### config.mk
export PLATFORM = ihp-sg13g2
export DESIGN_NAME = lcd_scan_ctrl
export DESIGN_NICKNAME = d
export VERILOG_FILES = /design/src/rtl/lcd_scan_ctrl.sv
export SDC_FILE = /design/constraint.sdc
export NUM_CORES = 1
export LEC_CHECK = 0
export ABC_AREA = 1
export BUFFER_PORTS_ARGS = -buffer_cell sg13g2_buf_4
export CORE_MARGIN = 35
export CORE_UTILIZATION = 30
export DETAILED_ROUTE_END_ITERATION = 8
export PLACE_DENSITY_LB_ADDON = 0.05
export SLEW_MARGIN = 15
export SYNTH_ARGS = -nofsm -noshare
export SYNTH_HDL_FRONTEND = slang
export SYNTH_SLANG_ARGS = --single-unit
### constraint.sdc
create_clock -name clk -period 2.7 [get_ports clk]
set_input_delay 0.135 -clock clk [delete_from_list [all_inputs] [get_ports clk]]
set_output_delay 0.135 -clock clk [all_outputs]
set_load 0.005 [all_outputs]
### src/rtl/lcd_scan_ctrl.sv
// Raster scan controller for a parallel-RGB LCD: walks the frame, issues active-area
// coordinates and animation phase, and delays DE/HSYNC/VSYNC by the renderer latency.
module lcd_scan_ctrl #(
  parameter int H_ACTIVE = 480,
  parameter int H_FP     = 32,
  parameter int H_BP     = 40,
  parameter int H_SYNC   = 8,
  parameter int V_ACTIVE = 272,
  parameter int V_FP     = 32,
  parameter int V_BP     = 16,
  parameter int V_SYNC   = 8,
  parameter int PIPE_LAT = 2
) (
  input  logic       clk,
  input  logic       rst_n,
  input  logic       en,
  output logic [9:0] px_x,
  output logic [9:0] px_y,
  output logic       px_valid,
  output logic [7:0] phase,
  output logic       frame_start,
  output logic       DE,
  output logic       HSYNC,
  output logic       VSYNC,
  output logic       busy
);

  localparam int H_TOTAL = H_FP + H_ACTIVE + H_BP;
  localparam int V_TOTAL = V_FP + V_ACTIVE + V_BP;

  localparam logic [9:0] H_LAST   = 10'(H_TOTAL - 1);
  localparam logic [9:0] V_LAST   = 10'(V_TOTAL - 1);
  localparam logic [9:0] H_BEG    = 10'(H_FP);
  localparam logic [9:0] H_END    = 10'(H_FP + H_ACTIVE);
  localparam logic [9:0] V_BEG    = 10'(V_FP);
  localparam logic [9:0] V_END    = 10'(V_FP + V_ACTIVE);
  localparam logic [9:0] HS_START = 10'(H_TOTAL - H_SYNC);
  localparam logic [9:0] VS_START = 10'(V_TOTAL - V_SYNC);

  typedef enum logic [1:0] {
    S_IDLE = 2'd0,
    S_RUN  = 2'd1,
    S_STOP = 2'd2
  } state_e;

  state_e     state_q, state_d;
  logic [9:0] x_q, x_d;
  logic [9:0] y_q, y_d;
  logic [8:0] fc_q, fc_d;

  logic       scanning;
  logic       last_px;

  assign scanning = (state_q != S_IDLE);
  assign last_px  = (x_q == H_LAST) && (y_q == V_LAST);

  // Stopping is only ever committed at the last pixel, so no frame is truncated.
  always_comb begin
    state_d = state_q;
    case (state_q)
      S_IDLE: begin
        if (en) state_d = S_RUN;
      end
      S_RUN: begin
        if (!en) state_d = last_px ? S_IDLE : S_STOP;
      end
      S_STOP: begin
        if (en)           state_d = S_RUN;
        else if (last_px) state_d = S_IDLE;
      end
      default: state_d = S_IDLE;
    endcase
  end

  always_comb begin
    x_d  = x_q;
    y_d  = y_q;
    fc_d = fc_q;
    if (!scanning) begin
      x_d = 10'd0;
      y_d = 10'd0;
    end else if (x_q == H_LAST) begin
      x_d = 10'd0;
      if (y_q == V_LAST) begin
        y_d  = 10'd0;
        fc_d = fc_q + 9'd1;
      end else begin
        y_d = y_q + 10'd1;
      end
    end else begin
      x_d = x_q + 10'd1;
    end
  end

  always_ff @(posedge clk or negedge rst_n) begin
    if (!rst_n) begin
      state_q <= S_IDLE;
      x_q     <= 10'd0;
      y_q     <= 10'd0;
      fc_q    <= 9'd0;
    end else begin
      state_q <= state_d;
      x_q     <= x_d;
      y_q     <= y_d;
      fc_q    <= fc_d;
    end
  end

  // Registered view of the current scan position.
  logic       active;
  logic       px_valid_q, px_valid_d;
  logic [9:0] px_x_q, px_x_d;
  logic [9:0] px_y_q, px_y_d;
  logic [7:0] phase_q, phase_d;
  logic       fs_q, fs_d;
  logic       busy_q, busy_d;
  logic       hs_raw_q, hs_raw_d;
  logic       vs_raw_q, vs_raw_d;

  assign active = scanning &&
                  (x_q >= H_BEG) && (x_q < H_END) &&
                  (y_q >= V_BEG) && (y_q < V_END);

  // Phase folds the 9-bit frame count into a triangle so 255 repeats instead of wrapping.
  always_comb begin
    px_valid_d = active;
    px_x_d     = active ? (x_q - H_BEG) : 10'd0;
    px_y_d     = active ? (y_q - V_BEG) : 10'd0;
    fs_d       = scanning && (x_q == 10'd0) && (y_q == 10'd0);
    busy_d     = scanning;
    hs_raw_d   = ~(scanning && (x_q >= HS_START));
    vs_raw_d   = ~(scanning && (y_q >= VS_START));
    phase_d    = phase_q;
    if (fs_d) phase_d = fc_q[8] ? (8'd255 - fc_q[7:0]) : fc_q[7:0];
  end

  always_ff @(posedge clk or negedge rst_n) begin
    if (!rst_n) begin
      px_valid_q <= 1'b0;
      px_x_q     <= 10'd0;
      px_y_q     <= 10'd0;
      phase_q    <= 8'd0;
      fs_q       <= 1'b0;
      busy_q     <= 1'b0;
      hs_raw_q   <= 1'b1;
      vs_raw_q   <= 1'b1;
    end else begin
      px_valid_q <= px_valid_d;
      px_x_q     <= px_x_d;
      px_y_q     <= px_y_d;
      phase_q    <= phase_d;
      fs_q       <= fs_d;
      busy_q     <= busy_d;
      hs_raw_q   <= hs_raw_d;
      vs_raw_q   <= vs_raw_d;
    end
  end

  assign px_valid    = px_valid_q;
  assign px_x        = px_x_q;
  assign px_y        = px_y_q;
  assign phase       = phase_q;
  assign frame_start = fs_q;
  assign busy        = busy_q;

  // Sync delay line; while idle the raw stage already carries the fill values.
  generate
    if (PIPE_LAT == 0) begin : g_direct
      assign DE    = px_valid_q;
      assign HSYNC = hs_raw_q;
      assign VSYNC = vs_raw_q;
    end else begin : g_delay
      logic [PIPE_LAT-1:0] de_sr_q;
      logic [PIPE_LAT-1:0] hs_sr_q;
      logic [PIPE_LAT-1:0] vs_sr_q;

      always_ff @(posedge clk or negedge rst_n) begin
        if (!rst_n) begin
          de_sr_q <= '0;
          hs_sr_q <= '1;
          vs_sr_q <= '1;
        end else begin
          de_sr_q[0] <= px_valid_q;
          hs_sr_q[0] <= hs_raw_q;
          vs_sr_q[0] <= vs_raw_q;
          for (int i = 1; i < PIPE_LAT; i++) begin
            de_sr_q[i] <= de_sr_q[i-1];
            hs_sr_q[i] <= hs_sr_q[i-1];
            vs_sr_q[i] <= vs_sr_q[i-1];
          end
        end
      end

      assign DE    = de_sr_q[PIPE_LAT-1];
      assign HSYNC = hs_sr_q[PIPE_LAT-1];
      assign VSYNC = vs_sr_q[PIPE_LAT-1];
    end
  endgenerate

endmodule

* Yosys cells after proc, flatten, opt, wreduce, memory -nomap -nowiden *
Index checks and enable logic that the tools add are counted.

operators by class
  add/sub/neg operators = 6
  magnitude comparators = 6
  equal/unequal tests = 8
  muxes and demuxes = 14
  bitwise operators = 2
  reduce and logical (&&, ||, !) cells = 15

operators with widths
  cell                                                                                  number
  10-bit 2-to-1 mux                                                                     7
  10-bit by 1-bit adder with 10-bit output, second input constant                       2
  10-bit by 6-bit greater-or-equal comparator with 1-bit output, second input constant  2
  10-bit logical NOT                                                                    2
  10-bit by 6-bit subtractor with 10-bit output, second input constant                  2
  10-bit == test, second input constant                                                 1
  10-bit by 9-bit == test with 1-bit output, second input constant                      1
  10-bit greater-or-equal comparator, second input constant                             1
  10-bit by 9-bit greater-or-equal comparator with 1-bit output, second input constant  1
  10-bit less-than comparator, second input constant                                    1
  10-bit by 9-bit less-than comparator with 1-bit output, second input constant         1
  2-bit 2-to-1 mux                                                                      5
  9-bit by 1-bit adder with 9-bit output, second input constant                         1
  1-bit logical AND                                                                     9
  8-bit 2-to-1 mux                                                                      1
  8-bit subtractor, first input constant                                                1
  2-bit case mux with 3 select lines                                                    1
  3-bit AND reduction                                                                   2
  2-bit inequality test, second input constant                                          2
  3-bit inequality test, second input constant                                          1
  2-bit by 1-bit == test with 1-bit output, second input constant                       1
  2-bit == test, second input constant                                                  1
  2-bit logical NOT                                                                     1
  2-bit by 1-bit inequality test with 1-bit output, second input constant               1
  other kinds (2)                                                                       3

storage, ports and cells
  bits in registers = 70
  input port bits = 3
  output and inout port bits = 34
  logic and storage cells = 66

* Depth between registers and ports, before layout *
Gate-level depths: netlist of the first run.

  word-level depth = 6
  mapped depth = 10
  depth with buffers taken out = 9

* Least setup slack after synthesis of the first run *
OpenSTA, ideal clock, no wires.

  path kind = register to register
  start point = register x_q[5]
  end point = register fc_q[0]
  library setup time = 0.123 ns
  arrival time = 0.867 ns
  required time = 2.577 ns
  path slack = 1.710 ns
  cell stages (with the launch flop) = 9
  buffers on the path = 2
  period minus slack after synthesis = 0.990 ns
  cell sequence = dfrbpq_1 -> nand3_1 -> nor2_2 -> nand2_2 -> inv_2 -> nand3b_1 -> buf_4 -> buf_16 -> xnor2_1

on the way
  longest elaborated chain between the ends = 2

ends and longest elaborated chain
  element                               RTL line  text
  from (decl)                           47        logic [9:0] x_q, x_d;
  from (signal assigned)                98        x_q <= 10'd0;
  from (signal assigned)                103       x_q <= x_d;
  10-bit == test                        82        end else if (x_q == H_LAST) begin
  3-bit AND reduction (no source line)  --
  to (signal assigned)                  100       fc_q <= 9'd0;
  to (signal assigned)                  105       fc_q <= fc_d;
  to (decl)                             49        logic [8:0] fc_q, fc_d;

Every way passes these cells.
A chain may end at the register's enable or synchronous reset.

* Final worst setup path of the first run *
  start point = register state_q[0]
  end point = register phase_q[2], in the netlist phase[2]

on the way
  longest elaborated chain between the ends = 3

ends and longest elaborated chain
  element                          RTL line  text
  from (decl)                      46        state_e state_q, state_d;
  from (signal assigned)           102       state_q <= state_d;
  2-bit nonzero test               54        assign scanning = (state_q != S_IDLE);
  1-bit logical AND (2 in series)  129       fs_d = scanning && (x_q == 10'd0) && (y_q == 10'd0);
  to (signal assigned)             151       phase_q <= phase_d;
  to (decl)                        114       logic [7:0] phase_q, phase_d;

Every way passes these cells.

==> metrics.md, run 1 <==
| Metric | Value |
|---|---|
| TNS Setup | 0 ns |
| Worst setup path start | state_q[0] |
| DP Wirelength | 7680 µm |
| Fin cells | 390 |
| Crit path cell chain | nor2_1 > inv_2 > buf_1 > buf_1 > nand3_1 > nor3_1 > nand2_2 > buf_1 > o21ai_1 |
| Buffer and inverter count on the worst path | 4 |
| Worst Path Required | 2.89 ns |
| Filler cells | 1142 |
| Final slew viol count | 0 |
| Starting Density | 31.6% |
| Pwr Density | 342 nW/µm² |
| Endpoints failing setup | 0 |
| Most frequent cells in the layout | dfrbpq_1, nand2_1, inv_1 |
| Final Skew | 0.00606 ns |
| TritonCTS clock tree | done |
| Pre-antenna DRT Iters | 3 |
| Max-cap violations | 0 |
| Vias per cell | 5.63 |
| Synth unique cells | 27 |
| Most common cell after layout, fill and taps aside | dfrbpq_1 |
| Worst-path clk slew | 0.03 ns |
| Placed cells | 359 |
| Worst hold start | g_delay.de_sr_q[0] |
| Max Root-Sink Buffers | 2 |
| Tightest Hold Check Type | reg -> reg |
| Worst vdd ir | 4820 µV |
| IO buf count | 34 |
| Vias in the first global route | 2366 |
| Tap Cells | 0 |
| Relative slew slack | 88.9% |
| Syn Area/Cell | 17.5 µm² |
| CP Launch Type | register |
| Gr ovfl total | 0 |
| CP Capture Type | register |
| Drt drc | 0 |
| Crit Path Class | reg -> reg |
| Initial antenna violation count | 0 |
| CTS root buffer | buf_4 |
| Total Power | 2.22 mW |
| Synthesized cell area | 5470 µm² |
| Slowest CP cell | buf_1 |
| Max Clk Rate | 713 MHz |
| Final worst path period share | 51.9% |
| Chip Width | 205 µm |
| Post-CTS setup buffers | 0 |
| Synthesis-stage register bit count | 68 |
| Core footprint | 17300 µm² |
| Layout area overhead | 18.6% |
| GRT Util Overall | 3.31% |
| CTS Buf Count | 17 |
| Top delay family on crit path | buffers and inverters |
| Failing checks | max-fanout violations |
| Syn Inst Count | 312 |
| Worst path depth | 9 |
| Outcome | finished with violations |
| Final ANT Viol Nets | 0 |
| Post-synthesis sequential area ratio | 60.9% |
| First-pass GRT wire length | 15600 µm |
| Placer Congestion | 0.471 |
| H-tree depth | 4 |
| Leak Pwr | 702 nW |
| Max-fanout violation count | 1 |
| RSZ-0062 raised after global routing | no |
| Fin util | 37.4% |
| Highest cell delay on the worst timing path | 0.21 ns |
| Worst-path fanout max | 8 |
| Initial DRC Count | 73 |
| Share of layout cells above drive strength 1 | 17.2% |
| Hold_ws | 0.193 ns |
| Reg-to-Reg End | phase[2] |
| DR WL/cell | 25.8 µm |
| FP Rows | 34 |
| DR vias | 2195 |
| Minimum clock period | 1.40 ns |
| Worst r2r src | state_q[0] |
| Post-Route WL | 10100 µm |
| Arrival @ worst endpoint | 1.60 ns |
| Least-Margin Pin Slew | 0.279 ns |
| Die H | 205 µm |
| Diode count | 0 |
| Clock Latency Late Sink | 0.33 ns |
| Largest net degree at the start of global routing | 17 |
| Clk sinks | 68 |
| NumNets Final | 383 |
| Final hold violations | 0 |
| Reg2reg path depth | 9 |
| Die area | 42100 µm² |
| R2R Setup Slk | 1.30 ns |
| Synth warn | 1 |
| Io pins | 37 |
| Critical Path End | phase[2] |
| Worst path most repeated cell | buf_1 |
==> state kept, by name, indices dropped and copies added (netlist names) <==
name	count
px_y	9
state_q	2
y_q	10
fc_q	9
g_delay.vs_sr_q	2
g_delay.de_sr_q	2
vs_raw_q	1
px_x	9
g_delay.hs_sr_q	2
hs_raw_q	1
phase	8
busy	1
px_valid	1
x_q	10
frame_start	1
==> cell families (layout without fill, tap and decap cells) <==
kind of cell,Yosys count,after routing,share of synthesized area [%]
and+or+nand+nor,144,144,22.2
DFF,68,68,60.9
buffers and inverters,44,121,5.90
AOI/OAI and AO/OA,37,37,6.13
xor gates and xnor gates,18,18,4.77
other,1,2,0.133
==> worst register-to-register path, stage delays in order, from the launching register on <==
cell and delay (ns):
dfrbpq_1 0.18, nor2_1 0.09, inv_2 0.04, buf_1 0.16, buf_1 0.21, nand3_1 0.11, nor3_1 0.12, nand2_2 0.09
buf_1 0.15, o21ai_1 0.13
==> worst min path at each step <==
stage | end | cells after the start
after floorplan | g_delay.de_sr_q[1] | 0
after global placement | g_delay.vs_sr_q[0] | 0
after detailed placement | g_delay.de_sr_q[1] | 0
after CTS | g_delay.de_sr_q[1] | 0
after global routing | g_delay.hs_sr_q[1] | 0
final | g_delay.de_sr_q[1] | 0
==> layout make-up <==
class	count	area, µm²	area share [%]
multi-input cells	199	1810	27.9
inverters	34	189	2.91
repair buffers	58	686	10.6
flip-flops and latches	68	3330	51.3
clock inverters	12	65.3	1.01
clock buffers	17	392	6.04
tie cells	2	14.5	0.224
==> per-stage QoR <==
step	cell area [µm²]	setup slack [ns]
final	6490	1.30
after global routing	6490	1.11
after CTS	6490	1.24
after detailed placement	6000	1.26
after global placement	6000	1.25
after floorplan	5480	1.71
==> cell usage after synthesis <==
cell type,instances,area [µm²]
dfrbpq_1,68,3330
nand2_1,48,348
nor2_1,35,254
inv_1,32,174
o21ai_1,23,209
nand3_1,17,154
xnor2_1,15,218
a21oi_1,14,127
nor3_1,14,127
nor2_2,8,87.1
nor2b_1,6,54.4
buf_1,5,36.3
nand2_2,4,43.5
buf_4,3,43.5
nand4_1,3,32.7
xor2_1,3,43.5
and2_1,2,18.1
inv_2,2,14.5
nand3b_1,2,25.4
and3_1,1,12.7
buf_16,1,45.4
buf_2,1,9.07
nand2b_1,1,9.07
nor3_2,1,16.3
nor4_1,1,10.9
nor4_2,1,21.8
tielo,1,7.26
==> layer usage <==
layer / routed length [µm] / global-route usage [%]
Metal2: 5280 / 7.68
Metal4: 26 / 0
Metal5: 0 / 0
Metal3: 4750 / 5.76
==> power breakdown <==
group          internal [mW]  switching [mW]
Sequential              1.38         0.00484
Combinational         0.0264          0.0573
Clock                  0.459           0.293
Total                   1.87           0.355
==> timing repair <==
item | in CTS | in global routing
hold buffers | 2 | 0
resized for setup | 0 | 0
endpoints found under the hold margin | 3 | 0
No activity file was read; power rests on OpenSTA's default activity.
==> run 2, diff against run 1 <==
--- a/config.mk
+++ b/config.mk
@@ -5,7 +5,7 @@
 export SDC_FILE = /design/constraint.sdc
 export NUM_CORES = 1
 export LEC_CHECK = 0
-export ABC_AREA = 1
+export ABC_AREA = 0
 export BUFFER_PORTS_ARGS = -buffer_cell sg13g2_buf_4
 export CORE_MARGIN = 35
 export CORE_UTILIZATION = 30
==> constraint.sdc (replaced) <==
create_clock -name clk -period 1.5 [get_ports clk]
set_input_delay 0.075 -clock clk [delete_from_list [all_inputs] [get_ports clk]]
set_output_delay 0.075 -clock clk [all_outputs]
set_load 0.005 [all_outputs]
==> run 2 against run 1 <==
Effect of this change: the flow still finishes with violations (max-fanout violations); sequential share of layout area is 0.27 points lower; clock skew about the same; final cell count is 9.5% lower; clock power rose by 81%; non-clock buffer count grew 13; hold slack barely moved; via count shrank 4.7%; flip-flop and latch count stayed put; maximum frequency up 2.9%; setup slack got worse by 1.2 ns; area after synthesis decreased by 0.46%; critical path type unchanged.
==> metrics.md, run 2 <==
| Metric | Value |
|---|---|
| Outcome | finished with violations |
| Failing checks | max-fanout violations |
| Post-Route WL | 10200 µm |
| Top cells by count, synth | dfrbpq_1, nor2_1, inv_1, xor2_1, xnor2_1 |
| Pre-antenna DRT Iters | 4 |
| TNS Setup | 0 ns |
| P_int | 3.40 mW |
| Synth top area share | 61.1% |
| Total Power | 4.04 mW |
| Gr ovfl total | 0 |
| Clock Latency Late Sink | 0.33 ns |
| Final worst path period share | 90.9% |
| Most common cell in the synthesized netlist | dfrbpq_1 |
| Starting Density | 31.5% |
| Layout area overhead | 19.7% |
| Tap Cells | 0 |
| RSZ-0062 raised after global routing | no |
| Max Root-Sink Buffers | 2 |
| Worst-path fanout max | 7 |
| Io pins | 37 |
| Final Skew | 0.00638 ns |
| DR WL/cell | 28.9 µm |
| Die area | 41900 µm² |
| Pwr Density | 619 nW/µm² |
| Part of the power in registers | 62.5% |
| Clk sinks | 68 |
| Placer Congestion | 0.473 |
| Crit Path Class | reg -> reg |
| Main area contributors after synthesis | dfrbpq_1, xor2_1, nor2_1 |
| Synth warn | 1 |
| Cell taking the most area after synthesis | dfrbpq_1 |
| Filler cells | 1099 |
| DR vias | 2091 |
| Worst vdd ir | 3280 µV |
| Initial DRC Count | 66 |
| Vias per cell | 5.92 |
| FP Rows | 34 |
| Syn Inst Count | 268 |
| Max-fanout violation count | 1 |
| Die H | 205 µm |
| First-pass GRT wire length | 15600 µm |
| Arrival @ worst endpoint | 1.57 ns |
| Synthesis-stage register bit count | 68 |
| Diode count | 0 |
| Worst Path Required | 1.71 ns |
| Sw Ratio | 15.8% |
| Most common cell after layout, fill and taps aside | dfrbpq_1 |
| Share of layout cells above drive strength 1 | 16.7% |
| Highest cell delay on the worst timing path | 0.27 ns |
| Leak Pwr | 702 nW |
| H-tree depth | 4 |
| Synth Flop Type | dfrbpq_1 |
| Synth unique cells | 32 |
| Final ANT Viol Nets | 0 |
| Initial antenna violation count | 0 |
| CP Capture Type | register |
| NumNets Final | 346 |
| Regs by FF count | x_q: 10 flops, y_q: 10 flops |
| Chip Width | 205 µm |
| Synthesized cell area | 5450 µm² |
| Syn Area/Cell | 20.3 µm² |
| Least-Margin Pin Slew | 0.347 ns |
| CP Launch Type | register |
| Combinational share of power | 3.9% |
| Vias in the first global route | 2300 |
| Max Clk Rate | 734 MHz |
| Clk network pwr share | 33.6% |
| Tightest Hold Check Type | reg -> reg |
| Drt drc | 0 |
| TritonCTS clock tree | done |
| Final hold violations | 0 |
| Post-synthesis sequential area ratio | 61.1% |
| GRT Util Overall | 3.36% |
| Crit path cell chain | nand3_1 > buf_1 > or4_1 > nor3_1 > mux2_1 |
| Core footprint | 17300 µm² |
| CTS root buffer | buf_4 |
| Largest net degree at the start of global routing | 17 |
| Hold_ws | 0.193 ns |
| Max-cap violations | 0 |
| Buffer and inverter count on the worst path | 1 |
| Slowest CP cell | dfrbpq_1 |
| IO buf count | 34 |
| Relative slew slack | 86.1% |
| CTS Buf Count | 17 |
| Worst-path clk slew | 0.03 ns |
| Switching power | 0.639 mW |
| Top delay family on crit path | simple AND/OR/NAND/NOR gates |
| Final slew viol count | 0 |
| Endpoints failing setup | 0 |
| DP Wirelength | 7780 µm |
| Most frequent cells in the layout | dfrbpq_1, buf_4, buf_1 |
| Minimum clock period | 1.36 ns |
==> run 2: timing repair <==
item                                   4_1_cts  5_1_grt
setup buffers                                0        0
hold buffers                                 2        0
setup endpoints to repair                    0        0
gates resized for setup                      0        0
endpoints found under the hold margin        3        0
==> run 2: kinds of logic after synthesis <==
kind of cell / after synthesis / share of synthesized area [%]
other cells: 1 / 0.133
flops: 68 / 61.1
mux: 10 / 3.33
compound gates: 19 / 3.33
buf+inv: 33 / 4.90
simple gates: 107 / 19.2
xor+xnor: 30 / 7.99
==> run 2: path summary, 6_finish.rpt <==
check,startpoint,to,slack (ns),cells past startpoint
worst max-delay path,x_q[0],y_q[3],0.14,5
worst min-delay path,g_delay.hs_sr_q[0],g_delay.hs_sr_q[1],0.19,0
worst max register to register,x_q[0],y_q[3],0.14,5
worst min register to register,g_delay.hs_sr_q[0],g_delay.hs_sr_q[1],0.19,0
max in group asynchronous,rst_n,fc_q[1],0.61,4
min in group asynchronous,rst_n,px_x[0],0.32,2
==> run 2: metal layers <==
metal | routed length (µm) | vias to the layer above | GRT usage, %
Metal5 | 0 | - | 0
Metal4 | 18 | 0 | 0
Metal3 | 5230 | 10 | 6.37
Metal2 | 4950 | 955 | 7.10
Metal1 | - | 1126 | -
==> run 2: power groups by stage <==
| stage | Sequential, mW | Clock, mW | Combinational, mW |
|---|---|---|---|
| 2_1_floorplan | 2.54 | 0 | 0.101 |
| 3_5_place_dp | 2.55 | 0 | 0.164 |
| 3_3_place_gp | 2.55 | 0 | 0.163 |
| 4_1_cts | 2.52 | 1.40 | 0.168 |
| 5_1_grt | 2.52 | 1.48 | 0.180 |
| 6_report | 2.52 | 1.36 | 0.159 |
==> run 2: final cells by class <==
cell class	instances	area, µm²	area share, %
sequential	68	3330	51.1
multi-input combinational	166	1840	28.3
timing repair buffer	71	786	12.0
clock buffer	17	392	6.01
inverter	17	92.5	1.42
clock inverter	12	65.3	1.00
tie	2	14.5	0.222
==> run 2: metrics by stage <==
stage / util (%) / worst slack (ns) / cell area, µm² / instances
3_3_place_gp: 34.9 / 0.129 / 6030 / 322
5_1_grt: 37.8 / 0.000938 / 6520 / 353
2_1_floorplan: - / 0.341 / 5460 / 269
6_report: 37.8 / 0.137 / 6520 / 353
4_1_cts: 37.8 / 0.0953 / 6520 / 353
3_5_place_dp: 34.9 / 0.115 / 6030 / 322
==> run 3, diff against run 2 <==
--- a/config.mk
+++ b/config.mk
@@ -7,6 +7,8 @@
 export LEC_CHECK = 0
 export ABC_AREA = 0
 export BUFFER_PORTS_ARGS = -buffer_cell sg13g2_buf_4
+export CELL_PAD_IN_SITES_DETAIL_PLACEMENT = 0
+export CELL_PAD_IN_SITES_GLOBAL_PLACEMENT = 1
 export CORE_MARGIN = 35
 export CORE_UTILIZATION = 30
 export DETAILED_ROUTE_END_ITERATION = 8
==> run 3 against run 2 <==
Effect of this change: the flow still finishes with violations (max-fanout violations); final area shrank 0.56%; global-route usage is essentially flat; first-iteration DRC count shrank 18%; clock power is essentially flat; non-clock buffer count shrank 5; die area is the same; routed wire length shrank 0.71%; hold slack gained 0.00057 ns; maximum frequency grew 4.2%; sequential power is essentially flat; critical path type unchanged; highest routed layer unchanged; final cell count shrank 1.4%; largest cell class unchanged.
==> metrics.md, run 3 (synthesis gave the netlist of run 2 again) <==
| Metric | Value |
|---|---|
| DR WL Metal3 | 5300 µm |
| Gr ovfl total | 0 |
| Worst-path fanout max | 7 |
| Max-fanout violation count | 1 |
| Io pins | 37 |
| Drt drc | 0 |
| Worst Path Required | 1.71 ns |
| CP Launch Type | register |
| Most common cell after layout, fill and taps aside | dfrbpq_1 |
| Vias per cell | 5.98 |
| Worst-path clk slew | 0.03 ns |
| Final Skew | 0.00481 ns |
| Vias in the first global route | 2334 |
| Endpoints failing setup | 0 |
| Routed Metal2 length | 4770 µm |
| CP Capture Type | register |
| Starting Density | 31.5% |
| Final hold violations | 0 |
| Cell area after layout | 6490 µm² |
| RSZ-0062 raised after global routing | no |
| Arrival @ worst endpoint | 1.51 ns |
| DR WL/cell | 29.1 µm |
| Placed Area | 6000 µm² |
| Placer Congestion | 0.482 |
| Post_cts resized | 0 |
| Final worst path period share | 87.2% |
| Fin worst setup slack | 0.192 ns |
| Least-Margin Pin Slew | 0.269 ns |
| IO buf count | 34 |
| R2R Setup Slk | 0.19 ns |
| Max-cap violations | 0 |
| Relative slew slack | 89.3% |
| Diode count | 0 |
| Tightest Hold Check Type | reg -> reg |
| Final slew viol count | 0 |
| Leak Pwr | 704 nW |
| Largest net degree at the start of global routing | 17 |
| GRT Util Overall | 3.36% |
| Initial antenna violation count | 0 |
| Routed wl Metal4 | 57 µm |
| Clk sinks | 68 |
| Clock Latency Late Sink | 0.33 ns |
| TNS Setup | 0 ns |
| CTS Buf Count | 17 |
| Pwr Density | 620 nW/µm² |
| Slowest CP cell | nand3_1 |
| TritonCTS clock tree | done |
| Pre-antenna DRT Iters | 4 |
| Outcome | finished with violations |
| Crit Path Class | reg -> reg |
| DR vias | 2082 |
| Highest cell delay on the worst timing path | 0.28 ns |
| Die H | 205 µm |
| DP Wirelength | 7650 µm |
| Chip Width | 205 µm |
| Initial DRC Count | 54 |
| Share of layout cells above drive strength 1 | 17.0% |
| First-pass GRT wire length | 15800 µm |
| Worst vdd ir | 5070 µV |
| Minimum clock period | 1.31 ns |
| Most frequent cells in the layout | dfrbpq_1, buf_4, inv_1 |
| Max Clk Rate | 765 MHz |
| FP Rows | 34 |
| Final ANT Viol Nets | 0 |
| NumNets Final | 341 |
| CTS root buffer | buf_4 |
| Post-Route WL | 10100 µm |
| Layout area overhead | 19.1% |
| Dpl ws | 0.152 ns |
| Core footprint | 17300 µm² |
| H-tree depth | 4 |
| Regs by FF count | x_q: 10 flops, y_q: 10 flops |
| Max Root-Sink Buffers | 2 |
| Die area | 41900 µm² |
| Failing checks | max-fanout violations |
| Crit path cell chain | nand3_1 > nor4_1 > buf_1 > nand4_1 > xnor2_1 |
| Tap Cells | 0 |
-- run 3: cell types whose count changed in the layout (fill, tap and decap cells not counted) --
cell   before  now
buf_1      32   27
-- run 3: final timing paths --
check / start / to / depth (start not counted)
min reg2reg: g_delay.hs_sr_q[0] / g_delay.hs_sr_q[1] / 0
min: g_delay.hs_sr_q[0] / g_delay.hs_sr_q[1] / 0
max: x_q[0] / fc_q[2] / 5
min in group asynchronous: rst_n / px_x[0] / 2
max reg2reg: x_q[0] / fc_q[2] / 5
max in group asynchronous: rst_n / fc_q[8] / 4
-- run 3: where the power goes --
part	internal [mW]	switching [mW]
combinational	0.0719	0.0820
sequential	2.50	0.0255
clock	0.826	0.519
total	3.39	0.626
-- run 3: metal layers --
| layer | vias to the layer above | global-route usage [%] | part of all wire (%) |
|---|---|---|---|
| Metal1 | 1112 | - | - |
| Metal2 | 962 | 7.00 | 47 |
| Metal3 | 8 | 6.46 | 52 |
| Metal4 | 0 | 0 | 0.56 |
| Metal5 | - | 0 | 0 |
-- run 3: cell type report --
type / instances / area, µm²
inverter: 17 / 92.5
tie: 2 / 14.5
clock inverter: 12 / 65.3
timing repair buffer: 66 / 749
multi-input combinational: 166 / 1840
sequential: 68 / 3330
fill: 1099 / 10800
clock buffer: 17 / 392
-- run 3: metrics by stage --
stage | total power [mW] | hold slack, ns | std cells | utilization [%]
floorplan | 2.64 | 0.136 | 269 | -
global placement | 2.71 | 0.185 | 317 | 34.7
detailed placement | 2.71 | 0.186 | 317 | 34.7
CTS | 4.07 | 0.190 | 348 | 37.6
global route | 4.16 | 0.199 | 348 | 37.6
finish | 4.02 | 0.193 | 348 | 37.6
-- run 3: what timing repair did --
action	CTS	global route
setup buffers	0	0
hold buffers	2	0
hold endpoints to repair	7	0
-- run 3: worst max-delay path: cells and delay by family (launching register included) --
family	cells	cell delay, ns
buffers and inverters	1	0.15
AND/OR/NAND/NOR	3	0.67
XOR/XNOR	1	0.12
flip-flops	1	0.25
